**src/rtl/fifo_pkg.sv**
```systemverilog
// Shared definitions for the shift-register FIFO control stage.
package fifo_pkg;

    // Sticky error flags raised by rejected requests.
    typedef struct packed {
        logic overflow;
        logic underflow;
    } fifo_err_t;

    // Width needed to hold an occupancy value of 0..depth inclusive.
    function automatic int cw_of(input int depth);
        return $clog2(depth + 1);
    endfunction

endpackage

```
**src/rtl/fifo_occ_counter.sv**
```systemverilog
// Saturating occupancy counter with empty/full/almost-full decode.
module fifo_occ_counter #(
    parameter int DEPTH     = 32,
    parameter int AF_THRESH = DEPTH - 2,
    parameter int CW        = 6
) (
    input  logic          clk,
    input  logic          rst,
    input  logic          inc,
    input  logic          dec,
    output logic [CW-1:0] count,
    output logic          empty,
    output logic          full,
    output logic          almost_full
);

    localparam logic [CW-1:0] DEPTH_C = CW'(DEPTH);
    localparam logic [CW-1:0] AF_C    = CW'(AF_THRESH);
    localparam logic [CW-1:0] ONE_C   = CW'(1);

    // Count up on a lone accepted push, down on a lone accepted pop, saturating at both ends.
    always_ff @(posedge clk or posedge rst) begin
        if (rst) begin
            count <= '0;
        end else if (inc && !dec && count != DEPTH_C) begin
            count <= count + ONE_C;
        end else if (dec && !inc && count != '0) begin
            count <= count - ONE_C;
        end
    end

    assign empty       = (count == '0);
    assign full        = (count == DEPTH_C);
    assign almost_full = (count >= AF_C);

endmodule

```
**src/rtl/shift_fifo_ctrl.sv**
```systemverilog
// Control and read stage for the shift-register FIFO: accept logic,
// shift strobe, oldest-word mux and sticky error flags.
module shift_fifo_ctrl
    import fifo_pkg::*;
#(
    parameter int WIDTH     = 32,
    parameter int DEPTH     = 32,
    parameter int AF_THRESH = DEPTH - 2,
    localparam int CW       = cw_of(DEPTH)
) (
    input  logic                        clk_i,
    input  logic                        rst_i,
    input  logic                        push_i,
    input  logic                        pop_i,
    input  logic                        clr_err_i,
    input  logic [DEPTH-1:0][WIDTH-1:0] regs_i,
    output logic                        reg_push_o,
    output logic [WIDTH-1:0]            data_o,
    output logic                        empty_o,
    output logic                        full_o,
    output logic                        almost_full_o,
    output logic [CW-1:0]               count_o,
    output logic                        overflow_o,
    output logic                        underflow_o
);

    logic      pop_ok;
    logic      push_ok;
    fifo_err_t err;

    // A pop needs a stored word; a push needs room unless a pop frees a slot in the same cycle.
    assign pop_ok     = pop_i && !empty_o;
    assign push_ok    = push_i && (!full_o || pop_ok);
    assign reg_push_o = push_ok;

    fifo_occ_counter #(
        .DEPTH     (DEPTH),
        .AF_THRESH (AF_THRESH),
        .CW        (CW)
    ) u_occ (
        .clk         (clk_i),
        .rst         (rst_i),
        .inc         (push_ok),
        .dec         (pop_ok),
        .count       (count_o),
        .empty       (empty_o),
        .full        (full_o),
        .almost_full (almost_full_o)
    );

    // The oldest word sits at tap count-1; an empty FIFO shows zero regardless of chain contents.
    always_comb begin
        data_o = '0;
        for (int k = 0; k < DEPTH; k++) begin
            if (int'(count_o) == k + 1) begin
                data_o = regs_i[k];
            end
        end
    end

    // Sticky error bits: clear on request, but a new error in the same cycle takes priority.
    always_ff @(posedge clk_i or posedge rst_i) begin
        if (rst_i) begin
            err <= '0;
        end else begin
            if (clr_err_i) begin
                err <= '0;
            end
            if (push_i && !push_ok) begin
                err.overflow <= 1'b1;
            end
            if (pop_i && !pop_ok) begin
                err.underflow <= 1'b1;
            end
        end
    end

    assign overflow_o  = err.overflow;
    assign underflow_o = err.underflow;

endmodule

```
**config.mk**
```make
export PLATFORM = ihp-sg13g2
export DESIGN_NAME = shift_fifo_ctrl
export DESIGN_NICKNAME = d
export VERILOG_FILES = /design/src/rtl/fifo_pkg.sv /design/src/rtl/fifo_occ_counter.sv /design/src/rtl/shift_fifo_ctrl.sv
export SDC_FILE = /design/constraint.sdc
export NUM_CORES = 1
export LEC_CHECK = 0
export BUFFER_PORTS_ARGS = -buffer_cell sg13g2_buf_2
export CAP_MARGIN = 20
export CORE_AREA = 20 20 350 353
export CTS_BUF_LIST = sg13g2_buf_8
export CTS_CLUSTER_SIZE = 6
export DETAILED_ROUTE_END_ITERATION = 8
export DIE_AREA = 0 0 370 373
export PLACE_DENSITY = 0.45
export SLEW_MARGIN = 20
export SYNTH_ARGS = -nofsm -noshare
export SYNTH_HDL_FRONTEND = slang
export SYNTH_SLANG_ARGS = --single-unit
```
**constraint.sdc**
```tcl
create_clock -name clk_i -period 1.6 [get_ports clk_i]
set_clock_uncertainty 0.15 [all_clocks]
set_input_delay 0 -clock clk_i [delete_from_list [all_inputs] [get_ports clk_i]]
set_output_delay 0 -clock clk_i [all_outputs]
set_load 0.05 [all_outputs]
```
==> results of run 1 <==
[critical path, delay by kind of cell, from the launching register on]
kind            cells  cell delay (ps)
simple gates        4              720
compound gates      1              170
buf+inv             7              690
flops               1              200
[per-stage QoR]
stage | utilization | cells | power, W
3_3_place_gp | 0.2485 | 2486 | 0.01424
5_1_grt | 0.2875 | 2636 | 0.01907
6_report | 0.2875 | 2636 | 0.01851
2_1_floorplan | - | 1069 | 0.007224
4_1_cts | 0.2751 | 2605 | 0.01715
3_5_place_dp | 0.2485 | 2486 | 0.01421
[worst paths after layout]
check | startpoint | to | slack, ps
worst max-delay path | u_occ.count[4] | data_o[20] | -450
worst min-delay path | push_i | u_occ.count[0] | 40
worst max register to register | u_occ.count[0] | u_occ.count[5] | 60
worst min register to register | overflow_o | overflow_o | 190
max in group asynchronous | rst_i | u_occ.count[5] | 1120
min in group asynchronous | rst_i | underflow_o | 150
[cell families (layout without fill, tap and decap cells)]
family	Yosys count	in the layout	synth area share
XOR/XNOR	6	6	0.006874
buffers and inverters	151	1714	0.1535
AO/OA/AOI/OAI	451	451	0.3871
AND/OR/NAND/NOR	398	398	0.3413
multiplexers	55	55	0.08034
other	0	4	0
flip-flops	8	8	0.03093
[flip-flops by register name, summed over array words and instances (netlist names)]
signal,cells
overflow_o,1
u_occ.count,6
underflow_o,1
[power by group through the flow]
stage	registers [W]	clock network [W]	logic, W
3_3_place_gp	0.000461	0	0.0138
3_5_place_dp	0.000463	0	0.0137
2_1_floorplan	0.000587	0	0.00664
4_1_cts	0.000451	0.000208	0.0165
5_1_grt	0.000462	0.000217	0.0184
6_report	0.000457	0.000214	0.0178
[cells in the final DEF (no fill, tap or decap), types with 9 or more instances in the layout]
cell type | Yosys | layout
a22oi_1 | 430 | 430
buf_1 | 13 | 204
a21o_1 | 9 | 9
buf_4 | 43 | 93
inv_1 | 9 | 10
or4_1 | 33 | 33
buf_2 | 62 | 1160
buf_16 | 3 | 47
nand4_1 | 165 | 165
nand2_1 | 43 | 36
mux2_1 | 54 | 53
and4_1 | 20 | 18
or2_1 | 18 | 15
nor3_2 | 18 | 29
nand3_1 | 21 | 21
nor2_1 | 14 | 13
buf_8 | 20 | 197
[routing by layer]
layer	GRT usage	up-vias	part of all wire
Metal1	-	7692	-
Metal2	0.3824	9279	0.45
Metal3	0.2993	1460	0.47
Metal4	0.01550	139	0.073
Metal5	0.006833	-	0.014
[final cells by class]
cell class | count | area (um2)
Fill cell | 7810 | 77270
Timing Repair Buffer | 1700 | 20090
Multi-Input combinational cell | 910 | 10520
Sequential cell | 8 | 402.8
Clock buffer | 3 | 70.76
Inverter | 10 | 59.88
Antenna cell | 4 | 21.77
Clock inverter | 1 | 5.443
[what timing repair did]
| action | in CTS | in global routing |
|---|---|---|
| setup buffers | 128 | 43 |
| pin swaps | 164 | 136 |
| hold endpoints to repair | 2 | 0 |
| hold buffers | 2 | 0 |
| gates resized for setup | 243 | 151 |
| setup endpoints to repair | 32 | 33 |
==> impl_metrics.toml, run 1 <==
[critical_path]
crit_type = "flop to output port"
critPathLaunchType = "flop"
slowest_delay_ps = 250
crit_arrival_ps = 1900
crit_required_ps = 1450
cp_slowest_cell = "or4_1"
crit_fanout = 5
cpMostUsedCell = "buf_8"
crit_chain = "buf_1 -> or4_1 -> nor2_2 -> buf_1 -> buf_8 -> buf_8 -> buf_8 -> a22oi_1 -> nand4_1 -> buf_4 -> or4_1 -> buf_8"
critPathCaptureType = "output port"
rr_worst_depth = 7

[route]
vias = 18570
drt_iter0_drc = 1988
metal3_length_um = 91280
wl_metal4_um = 14180
wl_um = 195300
dr.pass1.iters = 5
wl_metal2_um = 87150
antenna_left = 0
drc = 0
via_per_inst = 7.045
avgRoutedWirePerCell_um = 74.09

[global_routing]
first_global_vias = 18160
grt_usage = 0.1739
grt_antenna_before_repair = 23
grt_max_degree = 9
grt_pass1_wl_um = 234200
grt_overflow = 0

[die]
dieArea_mm2 = 0.1380
start_util = 0.1170
pin_count = 1073
die_w_um = 370
die-height_um = 373
core-area_mm2 = 0.1084
row_count = 87
nWellTaps = 0

[cts]
cts_tree = "done"
h-tree-depth = 1
root_buffer = "buf_8"
cts.clk_slew.worst_paths_ps = 30
clk_path_buf_depth = 2
cts_buffers = 3
cts_sinks = 8
insertion_delay_ps = 130

[timing]
relSlewSlack = 0.7741
drv_slew = 0
rsz0062_at_grt = "yes"
setup_viol = 32
worst_pin_slew_ps = 566.3
fmax_mhz = 487.7
finalHoldWorstSlack_ps = 39.93
tns_ps = -10390
drv_fanout = 0
fin_ws_ps = -450.6
period_minus_slack_ps = 2051
hold_violations = 0
min_period_over_period = 1.282

[power_and_ir_drop]
combPwrFrac = 0.964
p_int_w = 0.009227
power_density_mw_per_mm2 = 593.7
power_frac_clock = 0.012
vdd_drop_max_mv = 18.81
p_sw_w = 0.009278
switching_share = 0.5012
seq_power_share = 0.025
leakage_nw = 5101

[logic_synthesis]
yosysSeqAreaShare = 0.03093
synthFlopType = "dfrbpq_1"
synth.most_common_cell = "a22oi_1"
syn_avg_cell_area_um2 = 11.87
syn_nets = 2098
yosys.area.top_type = "a22oi_1"
netlist_instances = 1069
ys_seq_elements = 8
synth_top_area_frac = 0.3682
yosys-stat-area_mm2 = 0.01267
syn_area_mm2 = 0.01269
yosys-top-cells-area = "a22oi_1, nand4_1, mux2_1"
synth_cell_types = 37
synth_warnings = 1
yosys-top-cells-count = "a22oi_1, nand4_1, buf_2"

[hold_path]
worstHoldPathCells = 4
holdCritPathClass = "input port to flop"

[outcome]
status = "finished, violations left"
violations = "negative setup slack"

[place]
place.port_buffers = 1072
place.gp.congestion = 0.7094
pre_cts_ws_ps = -499.4
dp_hpwl_um = 177000
dpl_cell_area_mm2 = 0.02695

[layout]
stdcell_area_mm2 = 0.03118
synthToLayoutAreaGrowth_pct = 145.8
nets = 3662
layout-drive-gt1-share = 0.5946

[flow_run]
cap_violations = 0
Note: power is estimated with default switching activity, not from simulation.
==> run 2, diff against run 1 <==
ABC_AREA = 1   (was not set)
CORE_AREA = 20 20 349 352   (was 20 20 350 353)
DIE_AREA = 0 0 369 372   (was 0 0 370 373)
PLACE_DENSITY = 0.44   (was 0.45)
SETUP_SLACK_MARGIN = 0.3   (was not set)
==> run 2 against run 1 <==
The run still ends with negative setup slack unresolved; die area decreased by 0.54%; sequential power is 3% higher; combinational power fell by 31%; routed wire length is 8.1% lower; count of clock-buffer cells in the layout stayed put; hold slack better by 78 ps; non-clock buffer count shrank 66; critical endpoint is now data_o[13]; highest routed layer unchanged.
==> impl_metrics.toml, run 2 <==
[outcome]
status = "finished, violations left"
violations = "negative setup slack"

[global_routing]
grt_pass1_wl_um = 217400
grt_max_degree = 9
grt_usage = 0.1607
grt_overflow = 0
grt_antenna_before_repair = 14
first_global_vias = 17390

[critical_path]
critPathCaptureType = "output port"
crit_type = "flop to output port"
crit_fanout = 5
critPathLaunchType = "flop"
r2r_start = "u_occ.count[1]"
crit_required_ps = 1450
rr_worst_depth = 16
crit_arrival_ps = 1960
r2r_slack_ps = -140
reg2reg_to = "u_occ.count[5]"

[logic_synthesis]
syn_avg_cell_area_um2 = 9.725
yosys-top-cells-area = "a22oi_1, nand2_1, nand4_1"
ys_seq_elements = 8
yosys-top-cells-count = "a22oi_1, nand2_1, nand4_1"
yosys.area.top_type = "a22oi_1"
netlist_instances = 1151
synth.most_common_cell = "a22oi_1"
syn_nets = 2180
yosys-stat-area_mm2 = 0.01118
syn_area_mm2 = 0.01119
synth_cell_types = 32
synth_top_area_frac = 0.3115
yosysSeqAreaShare = 0.03505
synth_warnings = 1
synthFlopType = "dfrbpq_1"

[timing]
finalHoldWorstSlack_ps = 118.2
rsz0062_at_grt = "yes"
fin_ws_ps = -511.5
min_period_over_period = 1.320
drv_slew = 0
drv_fanout = 0
period_minus_slack_ps = 2112
hold_violations = 0
tns_ps = -13350
fmax_mhz = 473.6
setup_viol = 37
worst_pin_slew_ps = 347.8
relSlewSlack = 0.8613

[place]
place.port_buffers = 1072
dpl_cell_area_mm2 = 0.02531
dp.cells = 2535
dp_hpwl_um = 163100
place.gp.congestion = 0.6894

[route]
dr.pass1.iters = 5
antenna_left = 0
via_per_inst = 6.669
avgRoutedWirePerCell_um = 66.64
drt_iter0_drc = 2051
drc = 0
vias = 17950
wl_um = 179400

[hold_path]
worstHoldPathCells = 6
hold_start = "pop_i"
holdCritPathClass = "input port to flop"
hold_end = "overflow_o"

[power_and_ir_drop]
combPwrFrac = 0.947
p_int_w = 0.005833
seq_power_share = 0.037
power.total_w = 0.01284
p_sw_w = 0.007002
leakage_nw = 5153
switching_share = 0.5453
vdd_drop_max_mv = 17.37
power_density_mw_per_mm2 = 440.8
power_frac_clock = 0.016

[layout]
synthToLayoutAreaGrowth_pct = 160.2
n_fill_cell = 7986
layout-drive-gt1-share = 0.5821
layout_commonest_cell = "buf_2"
nets = 3722
fin_cells = 2692
antenna_cells = 0
stdcell_area_mm2 = 0.02912
top_register = "u_occ.count"
final_cell_mix = "buf_2, a22oi_1, buf_1"
largest_reg_flops = 6

[die]
pin_count = 1073
start_util = 0.1035
dieArea_mm2 = 0.1373
row_count = 87
core-area_mm2 = 0.1081
nWellTaps = 0
die-height_um = 372
die_w_um = 369

[cts]
cts.clk_slew.worst_paths_ps = 30
clk_path_buf_depth = 2
cts_tree = "done"
h-tree-depth = 1
cts_buffers = 3
cts_sinks = 8
insertion_delay_ps = 120
root_buffer = "buf_8"

[flow_run]
cap_violations = 0
run 2: changes by cell type after synthesis, sizes merged, moves of 51 or more:
cell	change
inv	+51
mux2	-54
nand4	-70
nand2	+200
a22oi	-109
nor2b	+57
run 2: metal layers:
layer,vias to the layer above,wire (um),GRT usage
Metal5,-,1424,0.002439
Metal4,119,11600,0.007249
Metal3,1245,84760,0.2782
Metal2,9016,81610,0.3633
Metal1,7574,-,-
run 2: stage by stage:
step,util,setup WS (ps)
after global routing,0.2694,-608.5
after floorplan,-,-157.8
after global placement,0.2341,-883.2
after detailed placement,0.2341,-832.3
after CTS,0.2583,-453.4
final,0.2694,-511.5
run 2: final cells by class:
cell class / count / area [um2] / share of cell area
flip-flops and latches: 8 / 402.8 / 0.01383
multi-input cells: 985 / 10190 / 0.3499
clock buffers: 3 / 70.76 / 0.002430
clock inverters: 1 / 5.443 / 0.0001869
repair buffers: 1634 / 17990 / 0.6176
inverters: 61 / 469.9 / 0.01614
run 2: timing repair:
| action | 4_1_cts | 5_1_grt |
|---|---|---|
| gates resized for setup | 238 | 102 |
| gates cloned | 0 | 0 |
| setup buffers | 98 | 52 |
| pin swaps | 114 | 93 |
| endpoints found under the setup margin | 40 | 43 |
| hold endpoints to repair | 2 | 0 |
| hold buffers | 3 | 0 |
run 2: logic make-up (layout without fill, tap and decap cells):
kind of cell	after synthesis	in the layout	share of synthesized area
simple gates	564	564	0.4440
flops	8	8	0.03505
compound gates	417	417	0.4129
buf+inv	158	1699	0.1029
xor+xnor	4	4	0.005193
run 2: power groups by stage:
stage	sequential, W	combinational (W)	clock, W
3_5_place_dp	0.000460	0.0100	0
2_1_floorplan	0.000568	0.00444	0
6_report	0.000470	0.0122	0.000205
5_1_grt	0.000475	0.0127	0.000209
3_3_place_gp	0.000456	0.0100	0
4_1_cts	0.000459	0.0116	0.000199
run 2: worst max-delay path, cell delays in order, from the launching register on:
cell and delay [ps]:
dfrbpq_2 210, nand2b_2 120, buf_1 90, buf_2 90, buf_1 80, nor2_2 90
buf_4 100, buf_1 90, nand2_1 40, nand3_1 100, nor4_2 340, buf_2 170
nand4_1 150, buf_4 160
run 2: worst max-delay path by stage:
stage | start | end | slack [ps] | cells past startpoint
6_report | u_occ.count[2] | data_o[13] | -510 | 13
2_1_floorplan | u_occ.count[2] | data_o[7] | -160 | 11
4_1_cts | u_occ.count[2] | data_o[13] | -450 | 13
3_3_place_gp | u_occ.count[2] | data_o[13] | -880 | 13
5_1_grt | u_occ.count[2] | data_o[27] | -610 | 15
3_5_place_dp | u_occ.count[2] | data_o[13] | -830 | 13
==> run 3, diff against run 2 <==
CTS_BUF_LIST = not set   (was sg13g2_buf_8)
CTS_CLUSTER_DIAMETER = 100   (was not set)
==> run 3 against run 2 <==
The run ends with max-fanout violations, negative setup slack unresolved; critical path depth up 2; critical endpoint is now data_o[12]; count of clock-buffer cells in the layout increased by 1; combinational power decreased by 3%; flip-flop and latch count unchanged; worst setup slack worse by 28 ps; sequential share of layout area about the same.
==> impl_metrics.toml, run 3 (synthesis gave the netlist of run 2 again) <==
[outcome]
status = "finished, violations left"
violations = "max-fanout violations, negative setup slack"

[layout]
top_register = "u_occ.count"
stdcell_area_mm2 = 0.02817
nets = 3673
fin_cells = 2652
largest_reg_flops = 6
layout_commonest_cell = "buf_2"
synthToLayoutAreaGrowth_pct = 151.7
post-route-util = 0.2605
layout-drive-gt1-share = 0.5736
final_cell_mix = "buf_2, a22oi_1, nand2_1"

[power_and_ir_drop]
vdd_drop_max_mv = 10.96
power_density_mw_per_mm2 = 447.5
leakage_nw = 5188

[critical_path]
crit_type = "flop to output port"
crit_arrival_ps = 1990
critPathLaunchType = "flop"
crit_family = "buffers and inverters"
cp_slowest_cell = "nor4_2"
critPathCaptureType = "output port"
crit_buf_inv = 8
crit_required_ps = 1450
slowest_delay_ps = 220
crit_fanout = 5
crit_chain = "nand2b_2 -> buf_2 -> buf_1 -> buf_1 -> buf_2 -> nor2_2 -> nand2_2 -> inv_4 -> buf_8 -> a22oi_1 -> nand4_1 -> nor4_2 -> buf_8 -> nand4_1 -> buf_4"

[cts]
root_buffer = "buf_16"
cts_tree = "done"
cts.clk_slew.worst_paths_ps = 20
cts_buffers = 3
cts_sinks = 8
insertion_delay_ps = 120
h-tree-depth = 1
clk_path_buf_depth = 2

[die]
core-area_mm2 = 0.1081
nWellTaps = 0
pin_count = 1073
start_util = 0.1035
dieArea_mm2 = 0.1373
die-height_um = 372
die_w_um = 369
row_count = 87

[route]
wl_um = 178400
drc = 0
dr.pass1.iters = 5
antenna_left = 0
avgRoutedWirePerCell_um = 67.28
drt_iter0_drc = 1895
vias = 17600
via_per_inst = 6.637

[timing]
tns_ps = -16260
hold_violations = 0
period_minus_slack_ps = 2139
fmax_mhz = 467.5
min_period_over_period = 1.337
setup_viol = 38
worst_pin_slew_ps = 307.9
rsz0062_at_grt = "yes"
drv_fanout = 1
relSlewSlack = 0.8772
drv_slew = 0
fin_ws_ps = -539.1

[place]
dp_hpwl_um = 163100
dpl_cell_area_mm2 = 0.02531
place.gp.congestion = 0.6894
pre_cts_ws_ps = -832.3
place.port_buffers = 1072
dp.cells = 2535

[global_routing]
grt_max_degree = 9
grt_antenna_before_repair = 13
first_global_vias = 17200
grt_usage = 0.1598
grt_pass1_wl_um = 216000
grt_overflow = 0

[hold_path]
holdCritPathClass = "input port to flop"

[flow_run]
cap_violations = 0
==> run 3: worst paths after layout <==
check / end / startpoint / slack, ps / cells past startpoint
max in group asynchronous: u_occ.count[4] / rst_i / 1090 / 2
min in group asynchronous: u_occ.count[1] / rst_i / 190 / 2
min reg2reg: overflow_o / overflow_o / 190 / 2
max: data_o[12] / u_occ.count[2] / -540 / 15
max reg2reg: u_occ.count[5] / u_occ.count[1] / -480 / 20
min: overflow_o / pop_i / 60 / 5
==> run 3: routing by layer <==
metal,track usage,wire length [um],vias up
Metal5,0.002464,1190,-
Metal4,0.007064,11620,72
Metal3,0.2770,84780,1200
Metal2,0.3610,80840,8847
Metal1,-,-,7482
==> run 3: area by class of cell <==
| cell class | count | area, um2 |
|---|---|---|
| clock buffers | 4 | 143.3 |
| fillers | 8025 | 79960 |
| inverters | 61 | 422.8 |
| diodes | 9 | 48.99 |
| repair buffers | 1585 | 17040 |
| flip-flops and latches | 8 | 402.8 |
| multi-input cells | 985 | 10110 |
==> run 3: what timing repair did <==
item,in CTS,in global routing
endpoints found under the hold margin,2,0
hold buffers,3,0
pin swaps,64,102
setup buffers,46,55
setup endpoints to repair,40,43
gates resized for setup,127,121
==> run 3: tightest hold or removal path: cells and delay by family <==
family	cells	cell delay [ps]
AND/OR/NAND/NOR	2	100
AO/OA/AOI/OAI	1	40
buffers and inverters	2	150
==> run 3: power breakdown <==
group	switching (W)	internal, W
Clock	0.0000754	0.000279
Sequential	0.0000715	0.000397
Combinational	0.00677	0.00501
Total	0.00691	0.00569
==> run 3: per-stage QoR <==
| step | hold WS [ps] | total power (W) |
|---|---|---|
| final | 59.00 | 0.01260 |
| after global routing | 85.64 | 0.01312 |
| after CTS | 50.63 | 0.01175 |
| after detailed placement | 28.62 | 0.01048 |
| after global placement | 19.42 | 0.01049 |
| after floorplan | -76.18 | 0.005010 |
